The PDK used here is IHP SG13G2 with a modified .lib file: the timing, capacitance and power values were changed, while the .lef, .gds and wire RC files are unchanged. All results below are for the modified .lib, and differ from what the original PDK gives.

### src/rtl/lab3_mem_refill_arbiter.sv
// Round-robin arbiter sharing one 16B memory port between two requesters, with in-order response routing.
// Zero added latency on both paths; requesters stall while p_max_outstanding requests are in flight or memory is not ready.
module lab3_mem_refill_arbiter #(
  parameter int p_max_outstanding = 4,
  parameter int p_req_nbits       = 175,
  parameter int p_resp_nbits      = 145
)(
  input  logic                    clk,
  input  logic                    reset,

  input  logic [p_req_nbits-1:0]  req0_msg,
  input  logic                    req0_val,
  output logic                    req0_rdy,
  output logic [p_resp_nbits-1:0] resp0_msg,
  output logic                    resp0_val,
  input  logic                    resp0_rdy,

  input  logic [p_req_nbits-1:0]  req1_msg,
  input  logic                    req1_val,
  output logic                    req1_rdy,
  output logic [p_resp_nbits-1:0] resp1_msg,
  output logic                    resp1_val,
  input  logic                    resp1_rdy,

  output logic [p_req_nbits-1:0]  memreq_msg,
  output logic                    memreq_val,
  input  logic                    memreq_rdy,
  input  logic [p_resp_nbits-1:0] memresp_msg,
  input  logic                    memresp_val,
  output logic                    memresp_rdy
);

  localparam int c_ptr_nbits = (p_max_outstanding > 1) ? $clog2(p_max_outstanding) : 1;
  localparam int c_cnt_nbits = $clog2(p_max_outstanding + 1);
  localparam logic [c_ptr_nbits-1:0] c_last_ptr = c_ptr_nbits'(p_max_outstanding - 1);
  localparam logic [c_cnt_nbits-1:0] c_max_cnt  = c_cnt_nbits'(p_max_outstanding);

  logic [p_max_outstanding-1:0] route_q;
  logic [c_ptr_nbits-1:0]       head_ptr;
  logic [c_ptr_nbits-1:0]       tail_ptr;
  logic [c_cnt_nbits-1:0]       count;
  logic                         prio;

  logic can_issue;
  logic head_vld;
  logic head_id;
  logic grant_vld;
  logic grant;
  logic req_xfer;
  logic resp_xfer;

  function automatic logic [c_ptr_nbits-1:0] next_ptr(input logic [c_ptr_nbits-1:0] ptr);
    next_ptr = (ptr == c_last_ptr) ? '0 : ptr + 1'b1;
  endfunction

  // Full blocks enqueue even when a dequeue happens in the same cycle.
  assign can_issue = (count < c_max_cnt);
  assign head_vld  = (count != '0);
  assign head_id   = route_q[head_ptr];

  always_comb begin
    grant_vld = can_issue && (req0_val || req1_val);
    grant     = (req0_val && req1_val) ? prio : req1_val;
  end

  assign memreq_msg = (grant_vld && grant) ? req1_msg : req0_msg;
  assign memreq_val = reset && grant_vld;
  assign req0_rdy   = reset && memreq_rdy && grant_vld && !grant;
  assign req1_rdy   = reset && memreq_rdy && grant_vld &&  grant;
  assign req_xfer   = memreq_val && memreq_rdy;

  assign resp0_msg   = memresp_msg;
  assign resp1_msg   = memresp_msg;
  assign resp0_val   = reset && head_vld && !head_id && memresp_val;
  assign resp1_val   = reset && head_vld &&  head_id && memresp_val;
  assign memresp_rdy = reset && head_vld && (head_id ? resp1_rdy : resp0_rdy);
  assign resp_xfer   = memresp_val && memresp_rdy;

  always_ff @(posedge clk) begin
    if (req_xfer) begin
      route_q[tail_ptr] <= grant;
    end
  end

  always_ff @(posedge clk) begin
    if (!reset) begin
      head_ptr <= '0;
      tail_ptr <= '0;
      count    <= '0;
      prio     <= 1'b0;
    end else begin
      if (req_xfer) begin
        tail_ptr <= next_ptr(tail_ptr);
        prio     <= !grant;
      end
      if (resp_xfer) begin
        head_ptr <= next_ptr(head_ptr);
      end
      case ({req_xfer, resp_xfer})
        2'b10:   count <= count + 1'b1;
        2'b01:   count <= count - 1'b1;
        default: count <= count;
      endcase
    end
  end

endmodule

### config.mk
export PLATFORM = ihp-sg13g2
export DESIGN_NAME = lab3_mem_refill_arbiter
export DESIGN_NICKNAME = d
export VERILOG_FILES = /design/src/rtl/lab3_mem_refill_arbiter.sv
export SDC_FILE = /design/constraint.sdc
export NUM_CORES = 1
export LEC_CHECK = 0
export ABC_AREA = 1
export BUFFER_PORTS_ARGS = -buffer_cell sg13g2_buf_4
export CAP_MARGIN = 20
export CORE_AREA = 35 35 297 300
export DETAILED_ROUTE_END_ITERATION = 10
export DIE_AREA = 0 0 332 335
export LIB_FILES = /design/modified/sg13g2_stdcell_typ_1p20V_25C.lib
export PLACE_DENSITY_LB_ADDON = 0.2
export SETUP_SLACK_MARGIN = 0.05
export SLEW_MARGIN = 15
export SYNTH_ARGS = -nofsm -noshare
export SYNTH_HDL_FRONTEND = slang
export SYNTH_SLANG_ARGS = --single-unit
export TNS_END_PERCENT = 1
### constraint.sdc
create_clock -name clk -period 1.5 [get_ports clk]
set_input_delay 0.075 -clock clk [delete_from_list [all_inputs] [get_ports clk]]
set_output_delay 0.075 -clock clk [all_outputs]
set_load 0.02 [all_outputs]
### ihp-sg13g2_excerpts/config.mk
# Some lines of ihp-sg13g2/config.mk
# A value set with ?= is a default, which the design's own settings replace.
export DONT_USE_CELLS += \
sg13g2_lgcp_1 \
sg13g2_sighold \
sg13g2_slgcp_1 \
sg13g2_dfrbp_2
export MIN_ROUTING_LAYER    ?= Metal2
export MAX_ROUTING_LAYER    ?= Metal5
### ihp-sg13g2_excerpts/tech.lef
# Some lines of ihp-sg13g2/lef/sg13g2_tech.lef
LAYER Metal1
  TYPE ROUTING ;
  DIRECTION HORIZONTAL ;
  PITCH 0.42 ;
  WIDTH 0.16 ;
END Metal1
LAYER Metal2
  TYPE ROUTING ;
  DIRECTION VERTICAL ;
  PITCH 0.48 ;
  WIDTH 0.20 ;
END Metal2
LAYER Metal3
  TYPE ROUTING ;
  DIRECTION HORIZONTAL ;
  PITCH 0.42 ;
  WIDTH 0.20 ;
END Metal3
LAYER Metal4
  TYPE ROUTING ;
  DIRECTION VERTICAL ;
  PITCH 0.48 ;
  WIDTH 0.20 ;
END Metal4
LAYER Metal5
  TYPE ROUTING ;
  DIRECTION HORIZONTAL ;
  PITCH 0.42 ;
  WIDTH 0.20 ;
END Metal5
# Some lines of ihp-sg13g2/lef/sg13g2_stdcell.lef
SITE CoreSite
  CLASS CORE ;
  SIZE 0.48 BY 3.78 ;
END CoreSite
### ihp-sg13g2_excerpts/setRC.tcl
# Some lines of ihp-sg13g2/setRC.tcl
# Resistance in kohm and capacitance in pF, per um of wire. Final timing uses extracted values instead.
set_layer_rc -layer Metal2 -resistance 2.53519E-03 -capacitance 1.69121E-04
set_layer_rc -layer Metal3 -resistance 1.54329E-03 -capacitance 1.82832E-04
set_layer_rc -layer Metal4 -resistance 6.31424E-04 -capacitance 1.66454E-04
set_layer_rc -layer Metal5 -resistance 6.84051E-04 -capacitance 8.57431E-05
set_wire_rc -signal -resistance 2.07259E-03 -capacitance 1.73072E-04
set_wire_rc -clock -resistance 2.48603E-03 -capacitance 1.44812E-04
### ihp-sg13g2_excerpts/modified/cells.lib
/* modified .lib (not the original values) */
/* Excerpt of the modified library that the flow read. Cells: for some kinds of gate, the type with
   the most instances after synthesis of the first run. It also covers part of the worst setup path
   after layout of the first run. Delay tables are given for some arcs of that path, cut to the rows
   and columns near its slews and loads. Where several tables fit an arc's edges, the slowest sets
   its delay; tables that set no delay on this path are left out. The other tables are samples, cut
   to their first index points. Other cells, attributes and tables are omitted. */
/* /design/modified/sg13g2_stdcell_typ_1p20V_25C.lib (modified) */
library (sg13g2_stdcell_typ_1p20V_25C) {
  delay_model : table_lookup;
  capacitive_load_unit (1,pf);
  leakage_power_unit : "1pW";
  time_unit : "1ns";
  voltage_unit : "1V";
  nom_voltage : 1.2;
  power_lut_template (POWER_7x7ds1) {
    variable_1 : input_transition_time;
    variable_2 : total_output_net_capacitance;
  }
  lu_table_template (TIMING_DELAY_7x7ds1) {
    variable_1 : input_net_transition;
    variable_2 : total_output_net_capacitance;
  }
  power_lut_template (passive_POWER_7x1ds1) {
    variable_1 : input_transition_time;
  }
  cell (sg13g2_a21oi_1) {
    area : 9.072;
    cell_leakage_power : 109.898;
    pin (Y) {
      direction : "output";
      function : "!((A1*A2)+B1)";
      timing () {
        related_pin : "A1";
        timing_sense : negative_unate;
        timing_type : combinational;
        cell_rise (TIMING_DELAY_7x7ds1) {
          index_1 ("0.0186, 0.0966, 0.174");
          index_2 ("0.001, 0.0234, 0.039");
          values ( \
            "0.0633288, 0.241249, 0.362794", \
            "0.0980745, 0.285069, 0.407186", \
            "0.117094, 0.32191, 0.445581" \
          );
        }
      }
    }
    pin (A1) {
      direction : "input";
      capacitance : 0.00388796;
    }
    pin (A2) {
      direction : "input";
      capacitance : 0.00393384;
    }
    pin (B1) {
      direction : "input";
      capacitance : 0.00371299;
    }
  }
  cell (sg13g2_and2_1) {
    area : 9.072;
    cell_leakage_power : 137.61;
    pin (X) {
      direction : "output";
      function : "(A*B)";
      timing () {
        related_pin : "A";
        timing_sense : positive_unate;
        timing_type : combinational;
        cell_rise (TIMING_DELAY_7x7ds1) {
          index_1 ("0.0186, 0.0966, 0.174");
          index_2 ("0.001, 0.0234, 0.039");
          values ( \
            "0.0662975, 0.135082, 0.178785", \
            "0.0984872, 0.168245, 0.211872", \
            "0.119611, 0.190195, 0.234048" \
          );
        }
      }
    }
    pin (A) {
      direction : "input";
      capacitance : 0.00361044;
    }
    pin (B) {
      direction : "input";
      capacitance : 0.00360129;
    }
  }
  cell (sg13g2_buf_1) {
    area : 7.2576;
    cell_leakage_power : 98.1821;
    pin (X) {
      direction : "output";
      function : "A";
      internal_power () {
        related_pin : "A";
        rise_power (POWER_7x7ds1) {
          index_1 ("0.0186, 0.0966, 0.174");
          index_2 ("0.001, 0.0234, 0.039");
          values ( \
            "0.00622872, 0.00667562, 0.00666414", \
            "0.00593292, 0.00629923, 0.00638294", \
            "0.00597433, 0.00624305, 0.00625245" \
          );
        }
      }
    }
    pin (A) {
      direction : "input";
      capacitance : 0.00301031;
    }
  }
  cell (sg13g2_buf_4) {
    area : 14.5152;
    pin (X) {
      direction : "output";
      function : "A";
      timing () {
        related_pin : "A";
        timing_sense : positive_unate;
        timing_type : combinational;
        cell_fall (TIMING_DELAY_7x7ds1) {
          index_1 ("0.0186, 0.0966, 0.174");
          index_2 ("0.001, 0.0936, 0.156");
          values ( \
            "0.0768069, 0.155775, 0.199333", \
            "0.122809, 0.203018, 0.246769", \
            "0.153166, 0.23594, 0.279652" \
          );
        }
      }
    }
    pin (A) {
      direction : "input";
      capacitance : 0.00492386;
    }
  }
  cell (sg13g2_dfrbpq_1) {
    area : 48.9888;
    cell_leakage_power : 627.935;
    pin (Q) {
      direction : "output";
      function : "IQ";
    }
    pin (CLK) {
      direction : "input";
      capacitance : 0.00407143;
      internal_power () {
        rise_power (passive_POWER_7x1ds1) {
          index_1 ("0.0186, 0.0966");
          values ( \
            "0.0145818, 0.0140719" \
          );
        }
      }
    }
    pin (D) {
      direction : "input";
      capacitance : 0.00208684;
    }
    pin (RESET_B) {
      direction : "input";
      capacitance : 0.00747739;
    }
    ff (IQ,IQN) {
      clear : "RESET_B'";
      clocked_on : "CLK";
      next_state : "D";
    }
  }
  cell (sg13g2_dfrbpq_2) {
    area : 50.8032;
    pin (Q) {
      direction : "output";
      function : "IQ";
      timing () {
        related_pin : "CLK";
        timing_sense : non_unate;
        timing_type : rising_edge;
        cell_fall (TIMING_DELAY_7x7ds1) {
          index_1 ("0.0186, 0.0966");
          index_2 ("0.001, 0.0468");
          values ( \
            "0.250194, 0.343754", \
            "0.306559, 0.400011" \
          );
        }
      }
    }
    pin (CLK) {
      direction : "input";
      capacitance : 0.00408522;
    }
    pin (D) {
      direction : "input";
      capacitance : 0.00209222;
    }
    pin (RESET_B) {
      direction : "input";
      capacitance : 0.00754216;
    }
    ff (IQ,IQN) {
      clear : "RESET_B'";
      clocked_on : "CLK";
      next_state : "D";
    }
  }
  cell (sg13g2_inv_1) {
    area : 5.4432;
    cell_leakage_power : 59.223;
    pin (Y) {
      direction : "output";
      function : "!(A)";
    }
    pin (A) {
      direction : "input";
      capacitance : 0.00412913;
    }
  }
  cell (sg13g2_inv_2) {
    area : 7.2576;
    pin (Y) {
      direction : "output";
      function : "!(A)";
      timing () {
        related_pin : "A";
        timing_sense : negative_unate;
        timing_type : combinational;
        cell_fall (TIMING_DELAY_7x7ds1) {
          index_1 ("0.0186, 0.0966, 0.174, 0.3294");
          index_2 ("0.001, 0.0468, 0.078");
          values ( \
            "0.0257812, 0.106784, 0.158172", \
            "0.050985, 0.174701, 0.23101", \
            "0.0640137, 0.225273, 0.291462", \
            "0.0803599, 0.300795, 0.385929" \
          );
        }
      }
    }
    pin (A) {
      direction : "input";
      capacitance : 0.00817183;
    }
  }
  cell (sg13g2_mux2_1) {
    area : 18.144;
    cell_leakage_power : 214.315;
    pin (X) {
      direction : "output";
      function : "(!S*A0)+(S*A1)";
      timing () {
        related_pin : "S";
        timing_sense : negative_unate;
        timing_type : combinational;
        when : "(A0 * !A1)";
        cell_fall (TIMING_DELAY_7x7ds1) {
          index_1 ("0.0966, 0.174, 0.3294");
          index_2 ("0.001, 0.0234, 0.039");
          values ( \
            "0.184031, 0.254657, 0.293443", \
            "0.206795, 0.277294, 0.31624", \
            "0.239447, 0.310046, 0.348885" \
          );
        }
      }
      internal_power () {
        related_pin : "S";
        rise_power (POWER_7x7ds1) {
          index_1 ("0.0186, 0.0966, 0.174");
          index_2 ("0.001, 0.0234, 0.039");
          values ( \
            "0.0110737, 0.011538, 0.0115715", \
            "0.0109622, 0.011403, 0.0114743", \
            "0.0109242, 0.0112786, 0.0113537" \
          );
        }
      }
    }
    pin (A0) {
      direction : "input";
      capacitance : 0.00339227;
    }
    pin (A1) {
      direction : "input";
      capacitance : 0.00351922;
    }
    pin (S) {
      direction : "input";
      capacitance : 0.00616138;
    }
  }
  cell (sg13g2_nand2_1) {
    area : 7.2576;
    cell_leakage_power : 73.9335;
    pin (Y) {
      direction : "output";
      function : "!(A*B)";
    }
    pin (A) {
      direction : "input";
      capacitance : 0.00328996;
    }
    pin (B) {
      direction : "input";
      capacitance : 0.00339506;
    }
  }
  cell (sg13g2_nand2_2) {
    area : 10.8864;
    pin (Y) {
      direction : "output";
      function : "!(A*B)";
      timing () {
        related_pin : "A";
        timing_sense : negative_unate;
        timing_type : combinational;
        cell_rise (TIMING_DELAY_7x7ds1) {
          index_1 ("0.0186, 0.0966, 0.174");
          index_2 ("0.001, 0.0468");
          values ( \
            "0.0212626, 0.0901608", \
            "0.0405308, 0.134526", \
            "0.0498408, 0.169482" \
          );
        }
      }
    }
    pin (A) {
      direction : "input";
      capacitance : 0.00637445;
    }
    pin (B) {
      direction : "input";
      capacitance : 0.00651297;
    }
  }
  cell (sg13g2_nor2_1) {
    area : 7.2576;
    cell_leakage_power : 85.4112;
    pin (Y) {
      direction : "output";
      function : "!(A+B)";
      timing () {
        related_pin : "A";
        timing_sense : negative_unate;
        timing_type : combinational;
        cell_rise (TIMING_DELAY_7x7ds1) {
          index_1 ("0.0186, 0.0966");
          index_2 ("0.001, 0.0234, 0.039");
          values ( \
            "0.0633413, 0.261105, 0.396671", \
            "0.099072, 0.3081, 0.444123" \
          );
        }
      }
    }
    pin (A) {
      direction : "input";
      capacitance : 0.00395288;
    }
    pin (B) {
      direction : "input";
      capacitance : 0.00379478;
    }
  }
  cell (sg13g2_o21ai_1) {
    area : 9.072;
    cell_leakage_power : 100.046;
    pin (Y) {
      direction : "output";
      function : "!((A1+A2)*B1)";
      timing () {
        related_pin : "A1";
        timing_sense : negative_unate;
        timing_type : combinational;
        cell_rise (TIMING_DELAY_7x7ds1) {
          index_1 ("0.0186, 0.0966");
          index_2 ("0.001, 0.0234");
          values ( \
            "0.0721888, 0.241517", \
            "0.102976, 0.276515" \
          );
        }
      }
    }
    pin (A1) {
      direction : "input";
      capacitance : 0.00330412;
    }
    pin (A2) {
      direction : "input";
      capacitance : 0.00327379;
    }
    pin (B1) {
      direction : "input";
      capacitance : 0.00314544;
    }
  }
  cell (sg13g2_tiehi) {
    area : 7.2576;
    cell_leakage_power : 57.4854;
    pin (L_HI) {
      direction : "output";
      function : "1";
    }
  }
}
# results with the modified .lib
Word level (Yosys, flattened, before mapping) --
Cells that the tools add are included.
Storage, ports and cells: output and inout bits 471, bits of input ports 503, flip-flop bits (word level) 12
Operators by class: equality and inequality tests 4, reduce and logical (&&, ||, !) cells 22, order comparisons 4, add/subtract/negate cells 4, mux-type cells 11
Operators with widths (count):
- 175-bit 2-to-1 mux | 1
- 1-bit logical AND | 17
- 2-bit equality test, second input constant | 3
- 2-bit by 3-bit less-than comparator with 1-bit output, second input constant | 2
- 3-bit case mux with 2 select lines | 1
- 2-bit by 1-bit adder with 2-bit output, second input constant | 2
- 4-bit bitwise mux | 1
- 1-bit 2-to-1 mux | 4
- 2-bit 2-to-1 mux | 2
- 3-bit by 1-bit adder with 3-bit output, second input constant | 1
- 3-bit less-than comparator, second input constant | 1
- 3-bit nonzero test | 1
- 3-bit by 1-bit subtractor with 3-bit output, second input constant | 1
- 1-bit binary-select mux with 2-bit select | 1
- 1-bit demux with 2-bit select | 1
- 2-bit by 1-bit equality test with 1-bit output, second input constant | 1
- 2-bit by 1-bit >= comparator with 1-bit output, second input constant | 1
- 1-bit logical NOT | 2
- 2-bit nonzero test | 1
- 1-bit logical OR | 1

Longest topological paths before layout --
Gate-level depths: netlist of the first run.
word-level depth 7, gate-level depth with buffers 13

Worst setup path before layout of the first run --
Ideal clock, no wire load.
kind flip-flop to flip-flop, start point reg count[2], end point reg prio, slack 0.071 ns, data arrival time 1.208 ns, data required time 1.279 ns, stages on the path, launching flop included 5, setup time 0.221 ns, cells stage by stage dfrbpq_1 > nor2_2 > nand2_2 > nor2_1 > nor2_1
Between the ends: cells in the longest elaborated chain, start to end 4
RTL lines:
- from (decl) | RTL line 41 | logic [c_cnt_nbits-1:0] count;
- from (signal assigned) | RTL line 100 | 2'b10: count <= count + 1'b1;
- from (signal assigned) | RTL line 101 | 2'b01: count <= count - 1'b1;
- from (signal assigned) | RTL line 102 | default: count <= count;
- 3-bit less-than comparator | RTL line 57 | assign can_issue = (count < c_max_cnt);
- 1-bit logical AND | RTL line 62 | grant_vld = can_issue && (req0_val || req1_val);
- 1-bit logical AND | RTL line 67 | assign memreq_val = reset && grant_vld;
- named net memreq_val | RTL line 26 | output logic memreq_val,
- 1-bit logical AND | RTL line 70 | assign req_xfer = memreq_val && memreq_rdy;
- to (signal assigned) | RTL line 94 | prio <= !grant;
- to (decl) | RTL line 42 | logic prio;
The timed path passes the listed nets, and every way through them passes these cells. A chain may end at the register's enable or synchronous reset.

Worst setup path after layout of the first run --
start point reg prio, end point out memreq_msg[155]
Between the ends: cells in the longest elaborated chain, start to end 3
RTL lines:
- 1-bit 2-to-1 mux | RTL line 63 | grant = (req0_val && req1_val) ? prio : req1_val;
- 1-bit logical AND | RTL line 66 | assign memreq_msg = (grant_vld && grant) ? req1_msg : req0_msg;
- 175-bit 2-to-1 mux | RTL line 66
- to (decl) | RTL line 25 | output logic [p_req_nbits-1:0] memreq_msg,
Every way passes these cells.

The excerpt's cells in the synthesized netlist of the first run --
Cells by type:
- buf_1 | count 290, total area 2104.7 µm²
- mux2_1 | count 175, total area 3175.2 µm²
- nand2_1 | count 20, total area 145.2 µm²
- dfrbpq_1 | count 12, total area 587.9 µm²
- nand2_2 | count 10, total area 108.9 µm²
- o21ai_1 | count 9, total area 81.6 µm²
- inv_1 | count 8, total area 43.5 µm²
- nor2_1 | count 7, total area 50.8 µm²
- inv_2 | count 5, total area 36.3 µm²
- and2_1 | count 4, total area 36.3 µm²
- buf_4 | count 2, total area 29.0 µm²
- a21oi_1 | count 2, total area 18.1 µm²
- tiehi | count 1, total area 7.3 µm²
- types not in the excerpt (8) | count 42, total area 934.4 µm²
- total | count 587, total area 7359.2 µm²

Worst setup path after layout of the first run, arc by arc --
With extracted wires. A load is pins plus wire; the timer also models wire resistance, so a delay can differ from the table's value at that load.
Launch: kind flip-flop to output port, clock arrival at the launching flip-flop 0.1660 ns
Arc by arc:
- dfrbpq_2 | pins CLK->Q, edges rise->fall, wire delay to the input 0.0000 ns, input slew 0.0392 ns, fanout 2, load capacitance 0.0084 pF, cell delay 0.2802 ns, output arrival 0.4462 ns
- o21ai_1 | pins A1->Y, edges fall->rise, wire delay to the input 0.0001 ns, input slew 0.0406 ns, fanout 2, load capacitance 0.0133 pF, cell delay 0.1747 ns, output arrival 0.6210 ns
- inv_2 | pins A->Y, edges rise->fall, wire delay to the input 0.0001 ns, input slew 0.1739 ns, fanout 2, load capacitance 0.0105 pF, cell delay 0.0973 ns, output arrival 0.7184 ns
- nand2_2 | pins A->Y, edges fall->rise, wire delay to the input 0.0001 ns, input slew 0.0678 ns, fanout 2, load capacitance 0.0364 pF, cell delay 0.0985 ns, output arrival 0.8170 ns
- buf_8 | pins A->X, edges rise->rise, wire delay to the input 0.0003 ns, input slew 0.0955 ns, fanout 8, load capacitance 0.1009 pF, cell delay 0.1602 ns, output arrival 0.9776 ns
- buf_2 | pins A->X, edges rise->rise, wire delay to the input 0.0059 ns, input slew 0.0793 ns, fanout 8, load capacitance 0.0620 pF, cell delay 0.2178 ns, output arrival 1.2012 ns
- mux2_1 | pins S->X, edges rise->fall, wire delay to the input 0.0002 ns, input slew 0.1630 ns, fanout 1, load capacitance 0.0060 pF, cell delay 0.2192 ns, output arrival 1.4206 ns
- buf_4 | pins A->X, edges fall->fall, wire delay to the input 0.0001 ns, input slew 0.0451 ns, fanout 1, load capacitance 0.0526 pF, cell delay 0.1349 ns, output arrival 1.5555 ns
End of the path: data arrival time 1.5588 ns, data required time 1.4250 ns, slack -0.1338 ns

# results with the modified .lib
==> results of run 1 <==
[cell type report]
cell class / instances / area [sq um]
Tie cell: 12 / 87.09
Inverter: 16 / 119.8
Clock buffer: 3 / 70.76
Timing Repair Buffer: 584 / 8829
Sequential cell: 12 / 593.3
Fill cell: 4887 / 54730
Multi-Input combinational cell: 246 / 3799
[per-layer routing]
metal	routed length, um	vias to the layer above	global-route usage, %
Metal1	-	2216	-
Metal2	33470	2418	16.42
Metal3	34470	106	13.95
Metal4	1885	36	0.6263
Metal5	1829	-	0.7643
[cell usage after synthesis (all sizes together)]
library cell | instances | area [sq um]
nor2 | 8 | 61.69
tiehi | 1 | 7.258
dfrbpq | 12 | 587.9
a21oi | 2 | 18.14
nand4 | 1 | 10.89
inv | 16 | 119.8
mux2 | 175 | 3175
nand2 | 30 | 254.0
o21ai | 9 | 81.65
and2 | 4 | 36.29
buf | 312 | 2852
nand3 | 17 | 154.2
[sequential cells by signal, summed over array words and instances, names as in the netlist]
name	count
count	3
head_ptr	2
prio	1
route_q	4
tail_ptr	2
[power by group]
group,internal [mW],total (mW),switching (mW)
Sequential,0.627,0.644,0.0171
Combinational,1.48,2.38,0.904
Clock,0.161,0.264,0.0991
[cells in the final DEF, fill, tap and decap left out]
master	count
buf_2	7
nand4_1	1
nor2_1	6
inv_1	8
inv_4	2
mux2_2	2
buf_4	534
inv_2	5
dfrbpq_1	9
o21ai_1	9
tiehi	12
buf_8	25
buf_16	9
and2_1	4
nor2_2	2
buf_1	12
mux2_1	173
nand3_1	17
dfrbpq_2	3
nand2_1	20
inv_8	1
a21oi_1	2
nand2_2	10
[worst paths after layout]
path,depth (start not counted),from,to
setup / recovery,7,prio,memreq_msg[155]
hold / removal,0,memresp_msg[74],resp0_msg[74]
setup reg to reg,9,count[0],count[0]
hold reg to reg,2,route_q[3],route_q[3]
[kinds of logic after synthesis]
logic type	after synthesis
buffers and inverters	328
multiplexers	175
AND/OR/NAND/NOR	60
flip-flops	12
AO/OA/AOI/OAI	11
other	1
[per-stage QoR]
stage	std cells	setup slack [ns]	TNS, ns	utilization [%]	power [mW]
3_3_place_gp	867	-0.01189	-0.04379	19.26	3.002
2_1_floorplan	598	0.07066	0	-	2.070
6_report	873	-0.1338	-13.03	19.78	3.292
5_1_grt	873	-0.2509	-33.57	19.78	3.432
4_1_cts	872	-0.1708	-20.90	19.58	3.310
3_5_place_dp	867	-0.04114	-0.3872	19.26	3.000
[repair_timing]
item | in CTS | in global routing
setup buffers | 2 | 1
pin swaps | 1 | 1
endpoints found under the hold margin | 0 | 0
gates resized for setup | 19 | 12
setup endpoints to repair | 174 | 180
==> results.yml, run 1 <==
worst_setup_path:
  end_kind: "primary output"
  critPathBufInv: 4
  critPathRequiredTime_ns: 1.42
  path_max_fanout: 8
  path_class: "register to primary output"
  slowest_delay_ns: 0.28
  cp_top_family: "buffers and inverters"
  cp_slowest_cell: "dfrbpq_2"
  crit_chain: "o21ai_1 > inv_2 > nand2_2 > buf_8 > buf_2 > mux2_1 > buf_4"
  worst-r2r-setup-slack_ns: 0.03
  setup.worst_path.start_class: "register"
  worst_ep_arrival_time_ns: 1.56
yosys:
  synth-xor-area-share_pct: 0
  ys_seq_area_share_pct: 7.988
  synth-seq-cells: 12
  synth_area_per_cell_sq_um: 12.54
  synth_compound_area_share_pct: 1.356
  yosysUniqueCellTypes: 21
  yosys.area_share.simple_pct: 7.027
  synthCells: 587
  synth_mux_area_share_pct: 43.15
  syn_area_sq_um: 7359
  yosysWarnings: 1
  synth_comb_area_leader: "multiplexers"
layout:
  drive_above_1_share_pct: 68.73
  fin_nets: 1378
  diodes: 0
  syn_to_final_growth_pct: 83.43
  final_area_sq_um: 13500
routing:
  wl_mm: 71.65
  drt_iter0_drc: 261
  vias: 4776
  wl_per_cell_um: 82.07
  drt-vias-per-instance: 5.471
  antenna_left: 0
  drt_pass1_iterations: 5
  drc: 0
sta:
  grt_setup_unrepaired: "yes"
  max-slew-margin-rel_pct: 90.51
  post-route-period-util_pct: 108.9
  finalHoldViolCount: 0
  period_minus_slack_ns: 1.634
  fmax_mhz: 612.1
  holdWs_ns: 0.1500
  worst_clock_skew_ns: 0.0005451
  tightest_slew_ns: 0.2379
  setup_viol: 148
  drv_slew: 0
  setup_slack_ns: -0.1338
  drv_fanout: 0
clocking:
  clock_latency_ns: 0.17
  htreeDepth: 1
  numCtsBuffers: 3
  clockRootBuffer: "buf_8"
  cts_tree: "built"
  clkSlewWorstSetupHoldPaths_ns: 0.04
  cts_buffer_depth: 2
  clock-sinks: 12
  ctsHoldBuffers: 0
placement:
  place_congestion: 0.6485
  dpl_cell_area_sq_um: 13140
  hpwl_mm: 68.94
  port_buffers: 538
power:
  irDropWorstVdd_mv: 5.300
  power.leakage_nw: 3508
  power.density_nw_per_um2: 243.9
grt:
  grt_usage_pct: 7.896
  grt_overflow_total: 0
  grt_pass1_wl_mm: 83.89
  antenna_found_initial: 0
  grt_start_max_net_pins: 9
  grt_pass1_vias: 5330
die:
  dieArea_sq_um: 111200
  taps: 0
  start_util_pct: 10.79
  die_h_um: 335
  core-area_sq_um: 68230
  die_w_um: 332
  ioPinCount: 974
  row_count: 69
outcome:
  violations: "setup timing"
  status: "complete, but fails checks"
job:
  maxCapViolCount: 0
worst_hold_path:
  hold_class: "input pin to primary output"
(Power assumes the default switching activity.)
==> inputs of run 2 (changes only) <==
--- a/config.mk
+++ b/config.mk
@@ -5,7 +5,6 @@
 export SDC_FILE = /design/constraint.sdc
 export NUM_CORES = 1
 export LEC_CHECK = 0
-export ABC_AREA = 1
 export BUFFER_PORTS_ARGS = -buffer_cell sg13g2_buf_4
 export CAP_MARGIN = 20
 export CORE_AREA = 35 35 297 300
# results with the modified .lib
==> run 2 against run 1 <==
Against the previous run:
- the run still ends with setup timing unresolved
- hold slack lost 0.0047 ns
- utilization grew 0.16 points
- global-route usage shrank 0.32 points
- design area grew 0.82%
- via count shrank 2.1%
==> results.yml, run 2 <==
yosys:
  yosysMostFrequentCell: "buf_1"
  ys_seq_area_share_pct: 7.955
  synth_area_per_cell_sq_um: 13.27
  yosys-top-cells-count: "buf_1, mux2_1, buf_16"
  syn_area_sq_um: 7390
  yosysWarnings: 1
  synth_area_leaders: "mux2_1, buf_1, buf_16"
  synthCells: 557
  ys.flop_type: "dfrbpq_1"
  synth_top_area_share_pct: 42.97
  synth-seq-cells: 12
  yosysUniqueCellTypes: 29
  yosysTopAreaCell: "mux2_1"
sta:
  period_minus_slack_ns: 1.770
  grt_setup_unrepaired: "yes"
  drv_fanout: 0
  setup_slack_ns: -0.2702
  fmax_mhz: 564.9
  finalHoldViolCount: 0
  max-slew-margin-rel_pct: 87.45
  finalSetupTns_ns: -35.00
  setup_viol: 174
  worst_clock_skew_ns: 0.004179
  post-route-period-util_pct: 118.0
  tightest_slew_ns: 0.3146
  drv_slew: 0
worst_setup_path:
  crit_start: "prio"
  worst_ep_arrival_time_ns: 1.70
  path_class: "register to primary output"
  critPathRequiredTime_ns: 1.42
  end_kind: "primary output"
  reg2reg_to: "route_q[0]"
  worstReg2RegStart: "count[2]"
  worst-r2r-setup-slack_ns: 0.02
  worstRegToRegCells: 5
  path_max_fanout: 8
  setup.worst_path.start_class: "register"
routing:
  wl_per_cell_um: 79.54
  drt_pass1_iterations: 4
  drt-vias-per-instance: 5.475
  wl_metal3_mm: 35.93
  drc: 0
  antenna_left: 0
  wl_metal4_mm: 1.145
  vias: 4676
  wl_mm: 67.92
  drt_iter0_drc: 217
  wl_metal2_mm: 30.63
worst_hold_path:
  hold_path_end: "head_ptr[1]"
  hold_start: "reset"
  min_delay_path_depth: 3
  hold_class: "input pin to register"
outcome:
  violations: "setup timing"
  status: "complete, but fails checks"
layout:
  drive_above_1_share_pct: 70.73
  layout_common_cells: "buf_4, mux2_1, buf_8, buf_1"
  reg_top3: "route_q x4, count x3"
  largest_register_ffs: 4
  final_common_cell: "buf_4"
  diodes: 0
  syn_to_final_growth_pct: 84.16
  regMostFlops: "route_q"
  fin_nets: 1359
power:
  p_sw_mw: 1.001
  p_comb_share_pct: 72.1
  clkPwrFrac_pct: 8.4
  irDropWorstVdd_mv: 5.300
  power.density_nw_per_um2: 236.9
  power.leakage_nw: 3505
  p_sw_share_pct: 31.04
  internal_power_mw: 2.220
  pwr-share-seq_pct: 19.5
placement:
  port_buffers: 538
  place_congestion: 0.6516
  post-place-ws_ns: -0.4710
  hpwl_mm: 64.86
die:
  start_util_pct: 10.83
  core-area_sq_um: 68230
  die_h_um: 335
  taps: 0
  dieArea_sq_um: 111200
  die_w_um: 332
  ioPinCount: 974
  row_count: 69
clocking:
  numCtsBuffers: 3
  htreeDepth: 1
  ctsHoldBuffers: 0
  clkSlewWorstSetupHoldPaths_ns: 0.04
  clockRootBuffer: "buf_8"
  cts_tree: "built"
  clock-sinks: 12
  clock_latency_ns: 0.17
  cts_buffer_depth: 2
grt:
  grt_start_max_net_pins: 9
  grt_pass1_vias: 5571
  grt_pass1_wl_mm: 80.88
  antenna_found_initial: 0
  grt_usage_pct: 7.577
  grt_overflow_total: 0
job:
  maxCapViolCount: 0
-- run 2: worst max path at each step --
stage / end / cells past startpoint / slack, ns
4_1_cts: memreq_msg[122] / 9 / -0.34
5_1_grt: memreq_msg[90] / 9 / -0.41
2_1_floorplan: memreq_msg[100] / 8 / 0.07
6_report: memreq_msg[90] / 9 / -0.27
3_3_place_gp: memreq_msg[9] / 8 / -0.16
3_5_place_dp: memreq_msg[28] / 9 / -0.47
-- run 2: cell type report --
type                            instances  area (sq um)
Fill cell                            4882         54620
Timing Repair Buffer                  595          9021
Multi-Input combinational cell        229          3823
Sequential cell                        12         591.5
Tie cell                               12         87.09
Clock buffer                            3         70.76
Inverter                                3         16.33
-- run 2: logic make-up (layout without fill, tap and decap cells) --
group | Yosys count | after routing | share of synthesized area (%)
AOI/OAI and AO/OA | 8 | 8 | 1.031
buffers and inverters | 315 | 601 | 40.61
and+or+nand+nor | 36 | 36 | 4.689
other | 1 | 12 | 0.09821
xor gates and xnor gates | 4 | 4 | 0.7857
muxes | 181 | 181 | 44.83
DFF | 12 | 12 | 7.955
-- run 2: what timing repair did --
item | in CTS | in global routing
resized for setup | 58 | 5
setup buffers | 1 | 0
endpoints found under the setup margin | 181 | 188
pin swaps | 3 | 2
-- run 2: stage by stage --
step	instance area [sq um]	hold WS, ns	util [%]	instances	total power, mW
floorplan	7470	0.2078	-	568	1.987
global placement	12990	0.1501	19.03	846	2.878
detailed placement	13010	0.1501	19.07	850	2.873
CTS	13570	0.1365	19.89	854	3.257
global route	13610	0.1502	19.95	854	3.354
finish	13610	0.1454	19.95	854	3.224
-- run 2: power by group through the flow --
stage / Combinational, mW / Sequential [mW] / Clock [mW]
CTS: 2.35 / 0.628 / 0.280
detailed placement: 2.24 / 0.636 / 0
finish: 2.33 / 0.628 / 0.270
global placement: 2.24 / 0.636 / 0
global route: 2.44 / 0.630 / 0.288
floorplan: 1.35 / 0.634 / 0
-- run 2: metal layers --
metal	up-vias	track usage (%)	part of all wire (%)
Metal5	-	0.08796	0.31
Metal3	74	14.62	53
Metal2	2429	15.56	45
Metal4	4	0.04905	1.7
Metal1	2169	-	-
-- run 2: worst max-delay path, cell delays in order, from the launching register on --
cell and delay, ns:
dfrbpq_1 0.28, nand2b_1 0.08, and2_2 0.10, nor2b_2 0.21, buf_8 0.18, buf_8 0.13
buf_16 0.12, buf_8 0.11, mux2_1 0.18, buf_4 0.13
==> inputs of run 3 (changes only) <==
--- a/config.mk
+++ b/config.mk
@@ -7,9 +7,11 @@
 export LEC_CHECK = 0
 export BUFFER_PORTS_ARGS = -buffer_cell sg13g2_buf_4
 export CAP_MARGIN = 20
-export CORE_AREA = 35 35 297 300
+export CELL_PAD_IN_SITES_DETAIL_PLACEMENT = 1
+export CELL_PAD_IN_SITES_GLOBAL_PLACEMENT = 2
+export CORE_MARGIN = 35
+export CORE_UTILIZATION = 11
 export DETAILED_ROUTE_END_ITERATION = 10
-export DIE_AREA = 0 0 332 335
 export LIB_FILES = /design/modified/sg13g2_stdcell_typ_1p20V_25C.lib
 export PLACE_DENSITY_LB_ADDON = 0.2
 export SETUP_SLACK_MARGIN = 0.05
# results with the modified .lib
==> run 3 against run 2 <==
Against the previous run:
- the run still ends with setup timing unresolved
- hold slack lost 0.0059 ns
- worst setup slack gained 0.070 ns
- maximum frequency grew 4.1%
- global-route usage shrank 0.14 points
- die area shrank 2.6%
- total power shrank 1.5%
- clock-buffer cell count is the same
- critical path depth shrank 1
- combinational power shrank 2%
- via count shrank 4.0%
- utilization grew 0.53 points
- design area shrank 1.4%
==> results.yml, run 3 (same netlist as run 2, synthesis figures left out) <==
outcome:
  status: "complete, but fails checks"
  violations: "setup timing"
sta:
  holdWs_ns: 0.1395
  setup_slack_ns: -0.1998
  drv_slew: 0
  worst_clock_skew_ns: 0.0002993
  period_minus_slack_ns: 1.700
  grt_setup_unrepaired: "yes"
  fmax_mhz: 588.3
  drv_fanout: 0
  finalHoldViolCount: 0
  finalSetupTns_ns: -26.00
  post-route-period-util_pct: 113.3
  max-slew-margin-rel_pct: 88.59
  setup_viol: 175
  tightest_slew_ns: 0.2861
worst_hold_path:
  hold_class: "input pin to register"
worst_setup_path:
  crit_start: "prio"
  crit_top_cell: "buf_8"
  worstRegToRegCells: 5
  end_kind: "primary output"
  cp-endpoint: "memreq_msg[46]"
  worst-r2r-setup-slack_ns: 0.05
  worstReg2RegStart: "head_ptr[0]"
  cp_slowest_cell: "dfrbpq_1"
  reg2reg_to: "count[1]"
  critPathRequiredTime_ns: 1.42
  path_max_fanout: 8
  setup.worst_path.start_class: "register"
  path_class: "register to primary output"
  worst_ep_arrival_time_ns: 1.62
  slowest_delay_ns: 0.28
  crit_chain: "nand2b_1 > and2_2 > nor2b_2 > buf_8 > buf_8 > buf_8 > mux2_1 > buf_4"
die:
  dieArea_sq_um: 108400
  taps: 0
  die_w_um: 329.2
  core-area_sq_um: 65520
  die_h_um: 329.2
  row_count: 67
  start_util_pct: 11.28
  ioPinCount: 974
power:
  p_sw_mw: 0.9812
  clkPwrFrac_pct: 8.4
  power.leakage_nw: 3290
  p_sw_share_pct: 30.92
  pwr-share-seq_pct: 19.8
  p_comb_share_pct: 71.8
  power.density_nw_per_um2: 236.6
  finalPower_mw: 3.174
  internal_power_mw: 2.189
  irDropWorstVdd_mv: 7.111
grt:
  antenna_found_initial: 0
  metal2_usage_pct: 12.73
  grt.busiest_layer: "Metal3"
  grtUsagemetal3_pct: 15.50
  use_metal4_pct: 0.6701
  grt_usage_pct: 7.433
  grt_pass1_wl_mm: 76.93
  grt_pass1_vias: 5674
  grt_overflow_total: 0
  grt_start_max_net_pins: 9
clocking:
  clock-sinks: 12
  htreeDepth: 1
  clkSlewWorstSetupHoldPaths_ns: 0.04
  cts_buffer_depth: 2
  ctsHoldBuffers: 0
  clock_latency_ns: 0.17
  numCtsBuffers: 3
  clockRootBuffer: "buf_8"
  cts_tree: "built"
routing:
  antenna_left: 0
  drt_iter0_drc: 174
  drt-vias-per-instance: 5.276
  vias: 4490
  wl_mm: 64.01
  drt_pass1_iterations: 4
  drc: 0
  wl_per_cell_um: 75.22
placement:
  place_congestion: 0.6774
  post-place-ws_ns: -0.1124
  hpwl_mm: 61.40
  port_buffers: 538
  placedCellCount: 847
layout:
  final_common_cell: "buf_4"
  seq_area_sq_um: 591.5
  drive_above_1_share_pct: 70.51
  diodes: 0
  multi_input_area_sq_um: 3819
  fin_nets: 1356
  largest_register_ffs: 4
  syn_to_final_growth_pct: 81.56
  stdcell_count: 851
  reg_top3: "route_q x4, count x3"
  fillers: 4877
  layout_common_cells: "buf_4, mux2_1, buf_8, buf_1, tiehi"
  regMostFlops: "route_q"
job:
  maxCapViolCount: 0
run 3: stage by stage:
stage	cell area (sq um)	util, %
2_1_floorplan	7470	-
3_3_place_gp	13090	19.98
3_5_place_dp	13090	19.98
4_1_cts	13250	20.21
5_1_grt	13420	20.48
6_report	13420	20.48
run 3: worst min-delay path by stage:
| stage | from | end | slack (ns) | cells past startpoint |
|---|---|---|---|---|
| CTS | reset | head_ptr[1] | 0.13 | 3 |
| global placement | memresp_msg[9] | resp1_msg[9] | 0.15 | 0 |
| floorplan | reset | head_ptr[1] | 0.21 | 2 |
| global route | memresp_msg[71] | resp1_msg[71] | 0.15 | 0 |
| detailed placement | memresp_msg[9] | resp1_msg[9] | 0.15 | 0 |
| finish | reset | head_ptr[1] | 0.14 | 3 |
run 3: what timing repair did:
action                                  CTS  global route
gates resized for setup                  15            15
setup buffers                             0             1
endpoints found under the setup margin  183           184
pin swaps                                 1             1
run 3: power groups by stage:
stage | logic [mW] | registers, mW | clock network (mW)
global placement | 2.27 | 0.637 | 0
floorplan | 1.35 | 0.634 | 0
CTS | 2.28 | 0.630 | 0.275
global route | 2.40 | 0.632 | 0.291
finish | 2.28 | 0.629 | 0.268
detailed placement | 2.26 | 0.637 | 0
run 3: area by class of cell:
cell class | instances | area share, %
tie | 12 | 0.6491
timing repair buffer | 592 | 65.83
sequential | 12 | 4.408
inverter | 3 | 0.1217
clock buffer | 3 | 0.5274
multi-input combinational | 229 | 28.47
run 3: layer usage:
metal	share of wire [%]	routed length [um]
Metal2	40	25440
Metal3	57	36200
Metal4	2.1	1321
Metal5	1.6	1052
run 3: worst max-delay path: cells and delay by family, from the launching register on:
family	cells	cell delay, ns
buffers and inverters	4	0.58
DFF	1	0.28
muxes	1	0.18
and+or+nand+nor	3	0.40
